<file path="config.mk">
export PLATFORM = asap7
export DESIGN_NAME = serial_to_parallel_flat
export DESIGN_NICKNAME = d
export VERILOG_FILES = /design/src/rtl/serial_to_parallel_pkg.sv /design/src/rtl/serial_to_parallel_if.sv /design/src/rtl/serial_to_parallel.sv /design/src/flat_wrapper.sv
export SDC_FILE = /design/constraint.sdc
export NUM_CORES = 1
export LEC_CHECK = 0
export BUFFER_PORTS_ARGS = -buffer_cell BUFx2_ASAP7_75t_R
export CAP_MARGIN = 15
export CORE_MARGIN = 0.5
export CORE_UTILIZATION = 60
export CORNER = BC
export DETAILED_ROUTE_END_ITERATION = 8
export GPL_TIMING_DRIVEN = 1
export PLACE_DENSITY_LB_ADDON = 0.08
export SKIP_LAST_GASP = 1
export SYNTH_ARGS = -nofsm -noshare
export SYNTH_HDL_FRONTEND = slang
export SYNTH_SLANG_ARGS = --single-unit
export TNS_END_PERCENT = 20
</file>
<file path="constraint.sdc">
# times in ps, capacitances in fF
create_clock -name clk -period 369 [get_ports clk]
set_input_delay 36.9 -clock clk [delete_from_list [all_inputs] [get_ports clk]]
set_output_delay 36.9 -clock clk [all_outputs]
set_load 2 [all_outputs]
</file>
<file path="src/rtl/serial_to_parallel_pkg.sv">
// Shared types and helpers for the serial-to-parallel deserializer.
package s2p_pkg;

  typedef enum logic {
    S2P_IDLE  = 1'b0,
    S2P_SHIFT = 1'b1
  } s2p_state_e;

  // Bit-counter width for an n-bit word; never narrower than one bit.
  function automatic int cnt_w(input int n);
    return (n <= 2) ? 1 : $clog2(n);
  endfunction

endpackage

</file>
<file path="src/rtl/serial_to_parallel_if.sv">
// Serial input / parallel output bundle for the deserializer.
interface serial_to_parallel_if #(
  parameter int N = 8
);
  logic         serial_in;
  logic         sync;
  logic         out_ready;
  logic         clear_flags;
  logic [N-1:0] data_out;
  logic         out_valid;
  logic         busy;
  logic         overrun;
  logic         resync_err;

  // Upstream serializer and downstream consumer side.
  modport master (
    output serial_in, sync, out_ready, clear_flags,
    input  data_out, out_valid, busy, overrun, resync_err
  );

  // Deserializer side.
  modport slave (
    input  serial_in, sync, out_ready, clear_flags,
    output data_out, out_valid, busy, overrun, resync_err
  );
endinterface

</file>
<file path="src/rtl/serial_to_parallel.sv">
// Deserializer: collects N LSB-first bits aligned on sync into a word and
// presents it on a single-entry valid/ready output register. Words that
// complete while the register is still full are dropped (overrun); a sync
// in the middle of a word restarts collection (resync_err).
module serial_to_parallel
  import s2p_pkg::*;
#(
  parameter int N = 8
) (
  input logic                clk,
  input logic                reset,
  serial_to_parallel_if.slave bus
);

  localparam int CW = cnt_w(N);
  localparam logic [CW-1:0] LAST = CW'(N - 1);

  s2p_state_e   state;
  logic [CW-1:0] bit_cnt;
  logic [N-1:0]  shreg;
  logic [N-1:0]  data_out;
  logic          out_valid;
  logic          overrun;
  logic          resync_err;
  logic          out_free;

  // Output register can take a new word when empty or draining this cycle.
  assign out_free = !out_valid || bus.out_ready;

  // Bit collection, output register, handshake and sticky flags.
  always_ff @(posedge clk or posedge reset) begin
    if (reset) begin
      state      <= S2P_IDLE;
      bit_cnt    <= '0;
      shreg      <= '0;
      data_out   <= '0;
      out_valid  <= 1'b0;
      overrun    <= 1'b0;
      resync_err <= 1'b0;
    end else begin
      // Clears first so that any set below in the same cycle wins.
      if (bus.clear_flags) begin
        overrun    <= 1'b0;
        resync_err <= 1'b0;
      end
      // Transfer with no load empties the register; a load below overrides.
      if (out_valid && bus.out_ready)
        out_valid <= 1'b0;

      case (state)
        S2P_IDLE: begin
          if (bus.sync) begin
            shreg   <= {{(N-1){1'b0}}, bus.serial_in};
            bit_cnt <= CW'(1);
            state   <= S2P_SHIFT;
          end
        end
        S2P_SHIFT: begin
          if (bus.sync) begin
            // Misaligned word: drop the partial bits and restart on bit 0.
            shreg      <= {{(N-1){1'b0}}, bus.serial_in};
            bit_cnt    <= CW'(1);
            resync_err <= 1'b1;
          end else if (bit_cnt == LAST) begin
            state   <= S2P_IDLE;
            bit_cnt <= '0;
            if (out_free) begin
              data_out  <= {bus.serial_in, shreg[N-2:0]};
              out_valid <= 1'b1;
            end else begin
              overrun <= 1'b1;
            end
          end else begin
            shreg[bit_cnt] <= bus.serial_in;
            bit_cnt        <= bit_cnt + CW'(1);
          end
        end
        default: state <= S2P_IDLE;
      endcase
    end
  end

  assign bus.data_out   = data_out;
  assign bus.out_valid  = out_valid;
  assign bus.overrun    = overrun;
  assign bus.resync_err = resync_err;
  assign bus.busy       = (state == S2P_SHIFT);

endmodule

</file>
<file path="src/flat_wrapper.sv">
// flat-port wrapper written by rule: the top's interface ports become plain ports
module serial_to_parallel_flat import s2p_pkg::*;
#(
  parameter int N = 8
)
  (clk, reset, bus_serial_in, bus_sync, bus_out_ready, bus_clear_flags, bus_data_out, bus_out_valid, bus_busy, bus_overrun, bus_resync_err);
  serial_to_parallel_if #(.N(N)) bus_i ();
  input logic clk;
  input logic reset;
  input wire logic [$bits(bus_i.serial_in)-1:0] bus_serial_in;
  input wire logic [$bits(bus_i.sync)-1:0] bus_sync;
  input wire logic [$bits(bus_i.out_ready)-1:0] bus_out_ready;
  input wire logic [$bits(bus_i.clear_flags)-1:0] bus_clear_flags;
  output wire logic [$bits(bus_i.data_out)-1:0] bus_data_out;
  output wire logic [$bits(bus_i.out_valid)-1:0] bus_out_valid;
  output wire logic [$bits(bus_i.busy)-1:0] bus_busy;
  output wire logic [$bits(bus_i.overrun)-1:0] bus_overrun;
  output wire logic [$bits(bus_i.resync_err)-1:0] bus_resync_err;
  assign bus_i.serial_in = bus_serial_in;
  assign bus_i.sync = bus_sync;
  assign bus_i.out_ready = bus_out_ready;
  assign bus_i.clear_flags = bus_clear_flags;
  assign bus_data_out = bus_i.data_out;
  assign bus_out_valid = bus_i.out_valid;
  assign bus_busy = bus_i.busy;
  assign bus_overrun = bus_i.overrun;
  assign bus_resync_err = bus_i.resync_err;
  serial_to_parallel #(.N(N)) u_core (.clk(clk), .reset(reset), .bus(bus_i));
endmodule
</file>
After elaboration in Yosys (flattened, before gate mapping)
Index checks and enable logic that the tools add are counted.
{"block": "word_totals", "ff_bits": 23, "in_bits": 6, "out_inout_bits": 12, "elab_cells": 49}
{"block": "classes", "addsub": 1, "magnitude_cmp": 2, "n_eq_ne": 3, "n_mux": 28, "n_bitwise": 2, "n_reduce_logical": 6}
{"op": "2-to-1 mux 8 bit", "count": 3}
{"op": "2-to-1 mux 1 bit", "count": 17}
{"op": "one-hot mux 8 bit (2 select lines)", "count": 1}
{"op": "2-to-1 mux 3 bit", "count": 3}
{"op": "bitwise mux 8 bit", "count": 1}
{"op": "one-hot mux 3 bit (2 select lines)", "count": 1}
{"op": "less-than comparator 3 x 4 -> 1 bit, second input constant", "count": 1}
{"op": "AND reduction 4 bit", "count": 1}
{"op": "adder 3 x 1 -> 3 bit, second input constant", "count": 1}
{"op": "demux 1 bit (select 3 bit)", "count": 1}
{"op": "equality test 3 bit, second input constant", "count": 1}
{"op": "greater-or-equal comparator 3 x 1 -> 1 bit, second input constant", "count": 1}
{"op": "!= test 3 bit, second input constant", "count": 1}
{"op": "logical AND 1 bit", "count": 2}
{"op": "!= test 2 bit, second input constant", "count": 1}
{"op": "NOT 1 bit", "count": 2}
{"op": "one-hot mux 1 bit (2 select lines)", "count": 1}
{"op": "AND reduction 2 bit", "count": 1}
{"op": "logical NOT 1 bit", "count": 1}
{"op": "logical OR 1 bit", "count": 1}

Longest topological paths before layout
Gate-level depths: netlist (run 1).
{"block": "logic_depth", "word_depth": 8, "depth_mapped": 5, "depth_no_buf": 4}

Least setup slack after synthesis (run 1)
Ideal clock, no wire load.
{"block": "synth_timing", "path_type": "register to register", "start": "register u_core.bit_cnt[1]", "end": "register u_core.data_out[7] (netlist: u_core.bus.data_out[7])", "setup_time_ps": 14.7, "arrival_time_ps": 157.3, "required_ps": 354.3, "path_slack_ps": 197.0, "path_stages_with_launch": 5, "n_path_buf": 0, "period_less_slack_ps": 172.0, "path_cell_list": "DFFASRHQNx1 -> OR3x2 -> OR3x2 -> NOR2x2 -> OA21x2"}
{"block": "synth_between", "elab_chain_cells": 2}
{"item": "from (decl)", "line": "serial_to_parallel.sv:19", "source": "logic [CW-1:0] bit_cnt;"}
{"item": "from (signal assigned)", "line": "serial_to_parallel.sv:75", "source": "bit_cnt <= bit_cnt + CW'(1);"}
{"item": "equality test 3 bit", "line": "serial_to_parallel.sv:64", "source": "end else if (bit_cnt == LAST) begin"}
{"item": "AND reduction 4 bit (no line)"}
{"item": "to (signal assigned)", "line": "serial_to_parallel.sv:68", "source": "data_out <= {bus.serial_in, shreg[N-2:0]};"}
{"item": "to (decl)", "line": "serial_to_parallel.sv:21", "source": "logic [N-1:0] data_out;"}
Every way passes these cells.
A chain may end at the register's enable or synchronous reset.

Final worst setup path (run 1)
{"block": "layout_timing", "start": "register u_core.state (netlist: u_core.bus.busy)", "end": "register u_core.data_out[7] (netlist: u_core.bus.data_out[7])"}
{"block": "layout_between", "elab_chain_cells": 1}
{"item": "from (decl)", "line": "serial_to_parallel.sv:18", "source": "s2p_state_e state;"}
{"item": "from (signal assigned)", "line": "serial_to_parallel.sv:33", "source": "state <= S2P_IDLE;"}
{"item": "from (signal assigned)", "line": "serial_to_parallel.sv:55", "source": "state <= S2P_SHIFT;"}
{"item": "from (signal assigned)", "line": "serial_to_parallel.sv:65", "source": "state <= S2P_IDLE;"}
{"item": "AND reduction 4 bit (no line)"}
Every way passes these cells.

==> metrics.cfg, run 1 <==
[cts]
hold_buffers=0
ctsResizeCount=0
clk_path_buf_depth=2
cts_setup_buffers=0
numCtsBuffers=3
clk_latency_ps=35
cts_tree=built
htreeDepth=1
clk_root_buffer_cell=BUFx2
clk_pin_slew_ps=27
clock_sinks=22

[detailed_routing]
postRouteAntennaNets=0
dr_wl_m4_um=15
vias=968
dr.first_iter.drc_count=11
firstDrtPassIters=2
wire_per_inst_um=1.38
totalWireLength_um=240
route.detailed.drc=0
wl_m3_um=128
vias_per_cell=5.56
wl_m2_um=86

[placement]
routabilityCongestion=0.504
dp_hpwl_um=182
io_buffers=17

[sta]
worstMarginPinSlew_ps=133
max_slew_margin_pct=58.5
slew_viol_final=0
final.min_clock_period_ps=191
fin_skew_ps=2.04
setup_viol=0
rsz0062_at_grt=no
setup_tns_ps=0
fmax_ghz=5.25
hold_viol=0
whs_ps=6.87
post-route-period-util_pct=51.7

[power]
max-vdd-ir-drop_mv=4.57
p_comb_share_pct=36.8
netSwitchingFraction_pct=35.2
switchingPower_mw=0.0897
p_int_mw=0.165
seq_power_share_pct=47.0
power.density_nw_per_um2=13900
leakage_nw=8.50
clockPowerShare_pct=16.3

[final_layout]
n_antenna_cell=0
syn_to_final_growth_pct=21.7
drive_above_1_share_pct=31.2
final_nets=145

[grt]
gr-total-overflow=0
grt_pass1_vias=961
grt_pass1_wl_um=407
gr-max-usage-layer=M2
grtUsagem4_pct=1.69
grt.m3_usage_pct=19.6
use_m2_pct=20.6
grt_max_degree=23
track_usage_pct=9.30

[yosys]
synth_area_leader_cell=DFFASRHQNx1
synth_top_cells_by_count=DFFASRHQNx1 (22), INVx1 (17), AND2x2 (8), NAND2x1 (8), AOI21x1 (7)
synth_seq_cells=22
async_reset_ff_share_pct=100
seq_area_frac_synth_pct=55.2
synthTopCellsByArea=DFFASRHQNx1 (55%), AOI21x1 (5.4%), INVx1 (4.9%), AND2x2 (4.6%), NAND2x1 (4.6%)
syn_avg_cell_area_um2=0.154
syn-instance-count=98
synthMostInstantiatedCell=DFFASRHQNx1
ys.flop_type=DFFASRHQNx1
synthesis.area_um2=15.1
synth_top_area_share_pct=55.2
yosys.cell_types.count=25
yosysWarningCount=1

[floorplanning]
core_area_um2=24.1
start_util_pct=62.6
rows=18
die_x_um=6.02
die_y_um=6.02
ios=18
dieArea_um2=36.2

[worst_hold_path]
whs_path_depth=2
hp-class=primary input to register

[worst_setup_path]
end_kind=register
path_class=register to register
arrival_ps=215
crit_fanout=8
worstRegToRegCells=4
required_ps=393
cp-start-kind=register

[run]
drv_cap=0

[outcome]
status=finished clean

==> kinds of logic (layout without fill, tap and decap cells) <==
group | after synthesis | after routing | share of synthesized area, %
DFF | 22 | 22 | 55.2
xor gates and xnor gates | 1 | 1 | 1.06
other | 1 | 22 | 0.290
buffers and inverters | 19 | 38 | 6.37
AOI/OAI and AO/OA | 20 | 20 | 15.2
and+or+nand+nor | 35 | 35 | 21.9
==> state kept, by name (all words and copies together), names as in the netlist <==
name / cells
u_core.bus.overrun: 1
u_core.bus.data_out: 8
u_core.bit_cnt: 3
u_core.shreg: 7
u_core.bus.resync_err: 1
u_core.bus.busy: 1
u_core.bus.out_valid: 1
==> power groups by stage <==
stage	Combinational, mW	Clock [mW]	Sequential (mW)
finish	0.0937	0.0414	0.120
global route	0.0983	0.0438	0.121
CTS	0.0943	0.0418	0.120
detailed placement	0.0940	0	0.122
global placement	0.0926	0	0.122
floorplan	0.0708	0	0.120
==> routing by layer <==
layer  part of all wire, %  vias up
M4                     6.3       17
M7                       0        -
M2                      36      520
M6                       0        0
M5                     4.2        0
M1                       -      377
M3                      53       54
==> stage by stage <==
step / utilization (%) / power, mW / setup slack (ps) / std cells / area, µm²
after global placement: 74.9 / 0.214 / 185 / 170 / 18.1
after global routing: 76.1 / 0.263 / 174 / 174 / 18.4
after CTS: 76.1 / 0.256 / 179 / 174 / 18.4
after detailed placement: 74.9 / 0.216 / 182 / 170 / 18.1
final: 76.1 / 0.255 / 178 / 174 / 18.4
after floorplan: - / 0.191 / 197 / 119 / 16.0
==> layout make-up <==
| cell class | count | area [µm²] |
|---|---|---|
| flip-flops and latches | 22 | 8.34 |
| clock buffers | 3 | 0.219 |
| inverters | 17 | 0.744 |
| multi-input cells | 56 | 5.76 |
| well taps | 36 | 1.05 |
| clock inverters | 1 | 0.0729 |
| repair buffers | 17 | 1.24 |
| fillers | 129 | 5.76 |
| tie cells | 22 | 0.962 |
==> layout by cell type (no fill, tap or decap), types with 3 or more instances in the layout <==
| master | synthesis | final |
|---|---|---|
| NAND2x1 | 8 | 8 |
| OR3x1 | 5 | 5 |
| BUFx2 | 1 | 20 |
| DFFASRHQNx1 | 22 | 22 |
| AOI21x1 | 7 | 7 |
| OA211x2 | 5 | 5 |
| TIEHIx1 | 1 | 22 |
| OAI21x1 | 4 | 4 |
| AND2x2 | 8 | 8 |
| INVx1 | 17 | 17 |
| OR4x1 | 3 | 3 |
==> worst max-delay path, stage by stage, from the launching register on <==
cell         delay, ps
DFFASRHQNx1         64
OR3x2               40
OR3x2               32
NOR2x2              20
OA21x2              21
==> path summary, 6_finish.rpt <==
kind | start | end | slack [ps]
worst max-delay path | u_core.bus.busy$_DFF_PP0_ | u_core.bus.data_out[7]$_DFFE_PP0P_ | 178
worst min-delay path | bus_clear_flags | u_core.bus.resync_err$_DFF_PP0_ | 7
worst max register to register | u_core.bus.busy$_DFF_PP0_ | u_core.bus.data_out[7]$_DFFE_PP0P_ | 178
worst min register to register | u_core.bus.overrun$_DFF_PP0_ | u_core.bus.overrun$_DFF_PP0_ | 38
max in group asynchronous | reset | u_core.bit_cnt[2]$_DFFE_PP0P_ | 318
min in group asynchronous | reset | u_core.bus.data_out[5]$_DFFE_PP0P_ | 30
Note: power is estimated with default switching activity, not from simulation.
==> inputs of run 2 (changes only) <==
- CORE_UTILIZATION: 60 -> 50
- clock period: 369 -> 158 ps (I/O delays scaled with it)
==> run 2 against run 1 <==
Effect of this change:
- the flow now finishes with violations (negative setup slack)
- critical path depth grew 1
- combinational power rose to 2.5 times the previous value
- setup slack got worse by 180 ps
- first-iteration DRC count grew to 2.7 times the previous value
- design area is 7.1% higher
- global-route usage is 1.1 points lower
- critical endpoint is now u_core.shreg[5]$_DFFE_PP0P_
- largest power group unchanged
- highest routed layer unchanged
==> metrics.cfg, run 2 (synthesized netlist as in run 1, its figures left out) <==
[outcome]
status=finished, violations left
violations=negative setup slack

[grt]
grt_pass1_vias=990  ; +3.0%
grt_pass1_wl_um=421  ; +3.4%
grt_max_degree=23  ; unchanged
gr-total-overflow=0  ; unchanged
track_usage_pct=8.17  ; -1.1 points

[worst_setup_path]
path_depth=5  ; +1
crit_family=simple AND/OR/NAND/NOR gates
reg2reg_to=u_core.shreg[5]$_DFFE_PP0P_
crit_end=u_core.shreg[5]$_DFFE_PP0P_
path_class=register to register
critPathBufInv=1  ; +1
crit_fanout=7  ; -1
worstRegToRegCells=5  ; +1
r2r-start=u_core.bus.busy$_DFF_PP0_
required_ps=182  ; -211 ps
end_kind=register
arrival_ps=183  ; -32 ps
slowest_delay_ps=47  ; -18 ps
reg2reg_setup_slack_ps=-0.8  ; -179 ps
cp-startpoint=u_core.bus.busy$_DFF_PP0_
cp_cell_sequence=BUFx3 > OR2x4 > OR3x1 > NAND2x1 > OA211x2
cp-start-kind=register
slowest_stage=DFFASRHQNx1

[power]
max-vdd-ir-drop_mv=12.2  ; +170%
finalPower_mw=0.607  ; +140%
power.density_nw_per_um2=30800  ; +120%
leakage_nw=9.60  ; +13%

[floorplanning]
rows=20  ; +2
die_y_um=6.50  ; +8.0%
core_area_um2=29.5  ; +22%
start_util_pct=51.3  ; -11 points
die_x_um=6.50  ; +8.0%
ios=18  ; unchanged
dieArea_um2=42.2  ; +17%

[sta]
post-route-period-util_pct=101  ; +49 points
setup_tns_ps=-0.801  ; -0.801 ps
setup_viol=1  ; +1
final.min_clock_period_ps=159  ; -31.8 ps
rsz0062_at_grt=yes
setup_ws_ps=-0.801  ; -179 ps
slew_viol_final=0  ; unchanged
worstMarginPinSlew_ps=131  ; -1.61 ps
fin_skew_ps=3.39  ; +1.35 ps
max_slew_margin_pct=59.0  ; +0.50 points
fmax_ghz=6.30  ; +20%
hold_viol=0  ; unchanged

[detailed_routing]
vias=1039  ; +7.3%
totalWireLength_um=239  ; -0.42%
vias_per_cell=5.41  ; -2.7%
wl_m2_um=92  ; +7.0%
wire_per_inst_um=1.24  ; -9.8%
dr_wl_m4_um=11  ; -27%
wl_m3_um=125  ; -2.3%
firstDrtPassIters=4  ; +2
dr.first_iter.drc_count=30  ; +19
postRouteAntennaNets=0  ; unchanged
route.detailed.drc=0  ; unchanged

[run]
drv_cap=0  ; unchanged

[cts]
clk_pin_slew_ps=28  ; about the same
clk_latency_ps=36  ; about the same
clk_root_buffer_cell=BUFx2
clock_sinks=22  ; unchanged
cts_tree=built
htreeDepth=1  ; unchanged
cts_setup_buffers=0  ; unchanged
numCtsBuffers=3  ; unchanged
clk_path_buf_depth=2  ; unchanged
ctsResizeCount=0  ; unchanged

[final_layout]
n_fill_cell=172  ; +33%
multi_input_area_um2=5.76  ; unchanged
register_area_um2=8.34  ; unchanged
drive_above_1_share_pct=37.5  ; +6.3 points
final_common_cell=BUFx2
final_core_util_pct=66.8  ; -9.3 points
syn_to_final_growth_pct=30.3
largest_reg_flops=8  ; unchanged
reg.largest.list=u_core.bus.data_out: 8 flops, u_core.shreg: 7 flops, u_core.bit_cnt: 3 flops
final_cell_mix=BUFx2 (27), DFFASRHQNx1 (22), TIEHIx1 (22)
top_register=u_core.bus.data_out
final_nets=159  ; +9.7%
n_antenna_cell=0  ; unchanged

[placement]
io_buffers=17  ; unchanged
dp_hpwl_um=177  ; -2.5%
routabilityCongestion=0.472  ; -6.3%

[worst_hold_path]
hp-class=primary input to register
whs_path_depth=4  ; +2

run 2: cell count changes in the layout (fill, tap and decap cells not counted), sizes merged:
cell  previous run  this run
BUF             20        34
run 2: stage by stage:
| stage | std cells | hold slack [ps] | worst slack (ps) | cell area [µm²] |
|---|---|---|---|---|
| after floorplan | 119 | 10.9 | -14.0 | 16.0 |
| after global placement | 181 | 25.7 | 3.61 | 18.9 |
| after detailed placement | 181 | 26.0 | 3.31 | 18.9 |
| after CTS | 192 | 5.66 | 0.233 | 19.7 |
| after global routing | 192 | 5.86 | -4.67 | 19.7 |
| final | 192 | 6.71 | -0.801 | 19.7 |
run 2: worst min path at each step:
stage | start | to
after floorplan | bus_clear_flags | u_core.bus.resync_err$_DFF_PP0_
after global placement | bus_out_ready | u_core.bus.out_valid$_DFF_PP0_
after detailed placement | bus_out_ready | u_core.bus.out_valid$_DFF_PP0_
after CTS | bus_out_ready | u_core.bus.overrun$_DFF_PP0_
after global routing | bus_out_ready | u_core.bus.overrun$_DFF_PP0_
final | bus_out_ready | u_core.bus.overrun$_DFF_PP0_
run 2: final cells by class:
| type | count | share of cell area [%] |
|---|---|---|
| clock buffers | 3 | 1.11 |
| clock inverters | 1 | 0.370 |
| inverters | 17 | 3.78 |
| multi-input cells | 56 | 29.3 |
| flip-flops and latches | 22 | 42.4 |
| well taps | 40 | 5.93 |
| tie cells | 22 | 4.89 |
| repair buffers | 31 | 12.3 |
run 2: worst min-delay path, stage by stage:
cell and delay (ps):
BUFx2 10, BUFx2 13, OR3x1 12, OAI21x1 6
run 2: timing repair:
action,CTS,global route
hold buffers,7,0
hold endpoints to repair,6,0
pin swaps,1,0
endpoints found under the setup margin,5,9
run 2: layer usage:
| metal | share of wire [%] | vias up | global-route usage [%] |
|---|---|---|---|
| M7 | 0 | - | 0 |
| M6 | 0 | 0 | 0 |
| M5 | 4.2 | 0 | 4.22 |
| M4 | 4.6 | 17 | 1.50 |
| M3 | 52 | 42 | 16.1 |
| M2 | 38 | 575 | 18.7 |
| M1 | - | 405 | - |
run 2: where the power goes:
part | internal [mW] | total, mW | switching, mW
Combinational | 0.124 | 0.235 | 0.111
Clock | 0.0296 | 0.0978 | 0.0682
Sequential | 0.243 | 0.274 | 0.0308
Total | 0.397 | 0.607 | 0.210
==> inputs of run 3 (changes only) <==
==> constraint.sdc (replaced) <==
# times in ps, capacitances in fF
create_clock -name clk -period 158 [get_ports clk]
set_input_delay 7.9 -clock clk [delete_from_list [all_inputs] [get_ports clk]]
set_output_delay 7.9 -clock clk [all_outputs]
set_load 2 [all_outputs]
==> run 3 against run 2 <==
Effect of this change:
- the run ends with negative hold slack, negative setup slack unresolved
- combinational power is 4% higher
- sequential power hardly changed
- power is 1.6% higher
- via count is 2.0% higher
- global-route usage is 0.25 points higher
- design area is 2.6% higher
- critical path depth stayed put
- critical endpoint unchanged
- largest power group unchanged
==> metrics.cfg, run 3 (synthesized netlist as in run 1, its figures left out) <==
[outcome]
status=finished, violations left
violations=negative hold slack, negative setup slack

[detailed_routing]
wl_m3_um=134  ; +7.2%
wire_per_inst_um=1.29  ; +3.5%
dr_wl_m4_um=13  ; +18%
route.detailed.drc=0  ; unchanged
dr.first_iter.drc_count=26  ; -13%
firstDrtPassIters=2  ; -2
vias_per_cell=5.35  ; -1.1%
wl_m2_um=96  ; +4.3%
totalWireLength_um=255  ; +6.7%
vias=1060  ; +2.0%
postRouteAntennaNets=0  ; unchanged

[placement]
dp_hpwl_um=177  ; unchanged
place_ws_ps=3.31  ; unchanged
io_buffers=17  ; unchanged
routabilityCongestion=0.472  ; unchanged
place_inst=181  ; unchanged

[floorplanning]
start_util_pct=51.3  ; unchanged
die_y_um=6.50  ; unchanged
rows=20  ; unchanged
ios=18  ; unchanged
die_x_um=6.50  ; unchanged
dieArea_um2=42.2  ; unchanged
core_area_um2=29.5  ; unchanged

[grt]
track_usage_pct=8.42  ; +0.25 points
gr-total-overflow=0  ; unchanged
grt_pass1_wl_um=433  ; +2.9%
grt_max_degree=23  ; unchanged
grt_pass1_vias=1009  ; +1.9%

[final_layout]
syn_to_final_growth_pct=33.7
fin_cells=198  ; +3.1%
largest_reg_flops=8  ; unchanged
final_cell_mix=BUFx2 (32), DFFASRHQNx1 (22), TIEHIx1 (22)
final_common_cell=BUFx2
final_nets=165  ; +3.8%
reg.largest.list=u_core.bus.data_out: 8 flops, u_core.shreg: 7 flops, u_core.bit_cnt: 3 flops
n_antenna_cell=0  ; unchanged
drive_above_1_share_pct=39.9  ; +2.4 points
top_register=u_core.bus.data_out

[sta]
worstMarginPinSlew_ps=131  ; +0.0500 ps
hold_viol=7  ; +7
post-route-period-util_pct=100  ; -0.43 points
setup_viol=1  ; unchanged
fmax_ghz=6.32  ; +0.43%
max_slew_margin_pct=59.0  ; about the same
final.min_clock_period_ps=158  ; -0.674 ps
rsz0062_at_grt=yes
whs_ps=-0.903  ; -7.61 ps
setup_ws_ps=-0.127  ; +0.674 ps
slew_viol_final=0  ; unchanged
fin_skew_ps=3.26  ; -0.126 ps

[cts]
clk_path_buf_depth=2  ; unchanged
cts_tree=built
clk_root_buffer_cell=BUFx2
clk_latency_ps=36  ; about the same
htreeDepth=1  ; unchanged
numCtsBuffers=3  ; unchanged
clk_pin_slew_ps=28  ; about the same
clock_sinks=22  ; unchanged

[power]
max-vdd-ir-drop_mv=12.3  ; +1.0%
power.density_nw_per_um2=30500  ; -0.97%
leakage_nw=10.1  ; +4.7%

[worst_hold_path]
hp-class=primary input to async pin

[worst_setup_path]
slowest_stage=DFFASRHQNx1
crit_fanout=7  ; unchanged
arrival_ps=182  ; about the same
crit_end=u_core.shreg[5]$_DFFE_PP0P_
cp-startpoint=u_core.bus.busy$_DFF_PP0_
worstRegToRegCells=5  ; unchanged
required_ps=182  ; about the same
path_class=register to register
cp_cell_sequence=BUFx3 > OR2x4 > OR3x1 > NAND2x1 > OA211x2
end_kind=register
cp-start-kind=register
reg2reg_to=u_core.shreg[5]$_DFFE_PP0P_
slowest_delay_ps=47  ; about the same
r2r-start=u_core.bus.busy$_DFF_PP0_
reg2reg_setup_slack_ps=-0.1  ; about the same

[run]
drv_cap=0  ; unchanged

## run 3: cell count changes in the layout (fill, tap and decap cells not counted)
cell / previous run / this run
AND2x2: 8 / 7
BUFx2: 27 / 32
AND2x4: 0 / 1
BUFx3: 6 / 7
## run 3: routing by layer
metal | track usage, % | up-vias | share of wire (%)
M1 | - | 417 | -
M2 | 19.0 | 583 | 38
M3 | 17.0 | 43 | 53
M4 | 1.50 | 17 | 5.1
M5 | 4.22 | 0 | 3.9
M6 | 0 | 0 | 0
M7 | 0 | - | 0
## run 3: worst min-delay path by stage
stage,start,endpoint,cells past startpoint
after CTS,bus_clear_flags,u_core.bus.overrun$_DFF_PP0_,4
after floorplan,bus_clear_flags,u_core.bus.resync_err$_DFF_PP0_,1
after global routing,reset,u_core.bus.overrun$_DFF_PP0_,2
after detailed placement,bus_out_ready,u_core.bus.out_valid$_DFF_PP0_,2
after global placement,bus_out_ready,u_core.bus.out_valid$_DFF_PP0_,2
final,reset,u_core.bus.overrun$_DFF_PP0_,2
## run 3: layout make-up
class                      count  area [µm²]
timing repair buffer          37        2.87
tie                           22       0.962
inverter                      17       0.744
sequential                    22        8.34
clock buffer                   3       0.219
clock inverter                 1      0.0729
multi-input combinational     56        5.82
tap                           40        1.17
fill                         172        9.26
## run 3: critical path, delay by kind of cell (launching register included)
kind / cells / cell delay, ps
AOI/OAI and AO/OA: 1 / 20
DFF: 1 / 46
buffers and inverters: 1 / 21
and+or+nand+nor: 3 / 58
## run 3: through the flow
stage | area (µm²) | TNS, ps | power [mW] | util, %
after global placement | 18.9 | 0 | 0.510 | 64.1
after global routing | 20.2 | -28.1 | 0.641 | 68.6
after detailed placement | 18.9 | 0 | 0.512 | 64.1
final | 20.2 | -0.127 | 0.617 | 68.6
after floorplan | 16.0 | -93.3 | 0.445 | -
after CTS | 19.9 | 0 | 0.611 | 67.6
## run 3: where the power goes
group	switching, mW	total [mW]	leakage [nW]	internal (mW)
sequential	0.0318	0.275	2.52	0.243
combinational	0.113	0.244	7.35	0.131
clock	0.0678	0.0975	0.179	0.0296
total	0.212	0.617	10.1	0.404
## run 3: what timing repair did
item | 4_1_cts | 5_1_grt
hold buffers | 10 | 2
resized for setup | 0 | 1
setup buffers | 0 | 1
pin swaps | 1 | 0
hold endpoints to repair | 11 | 2
setup endpoints to repair | 5 | 10
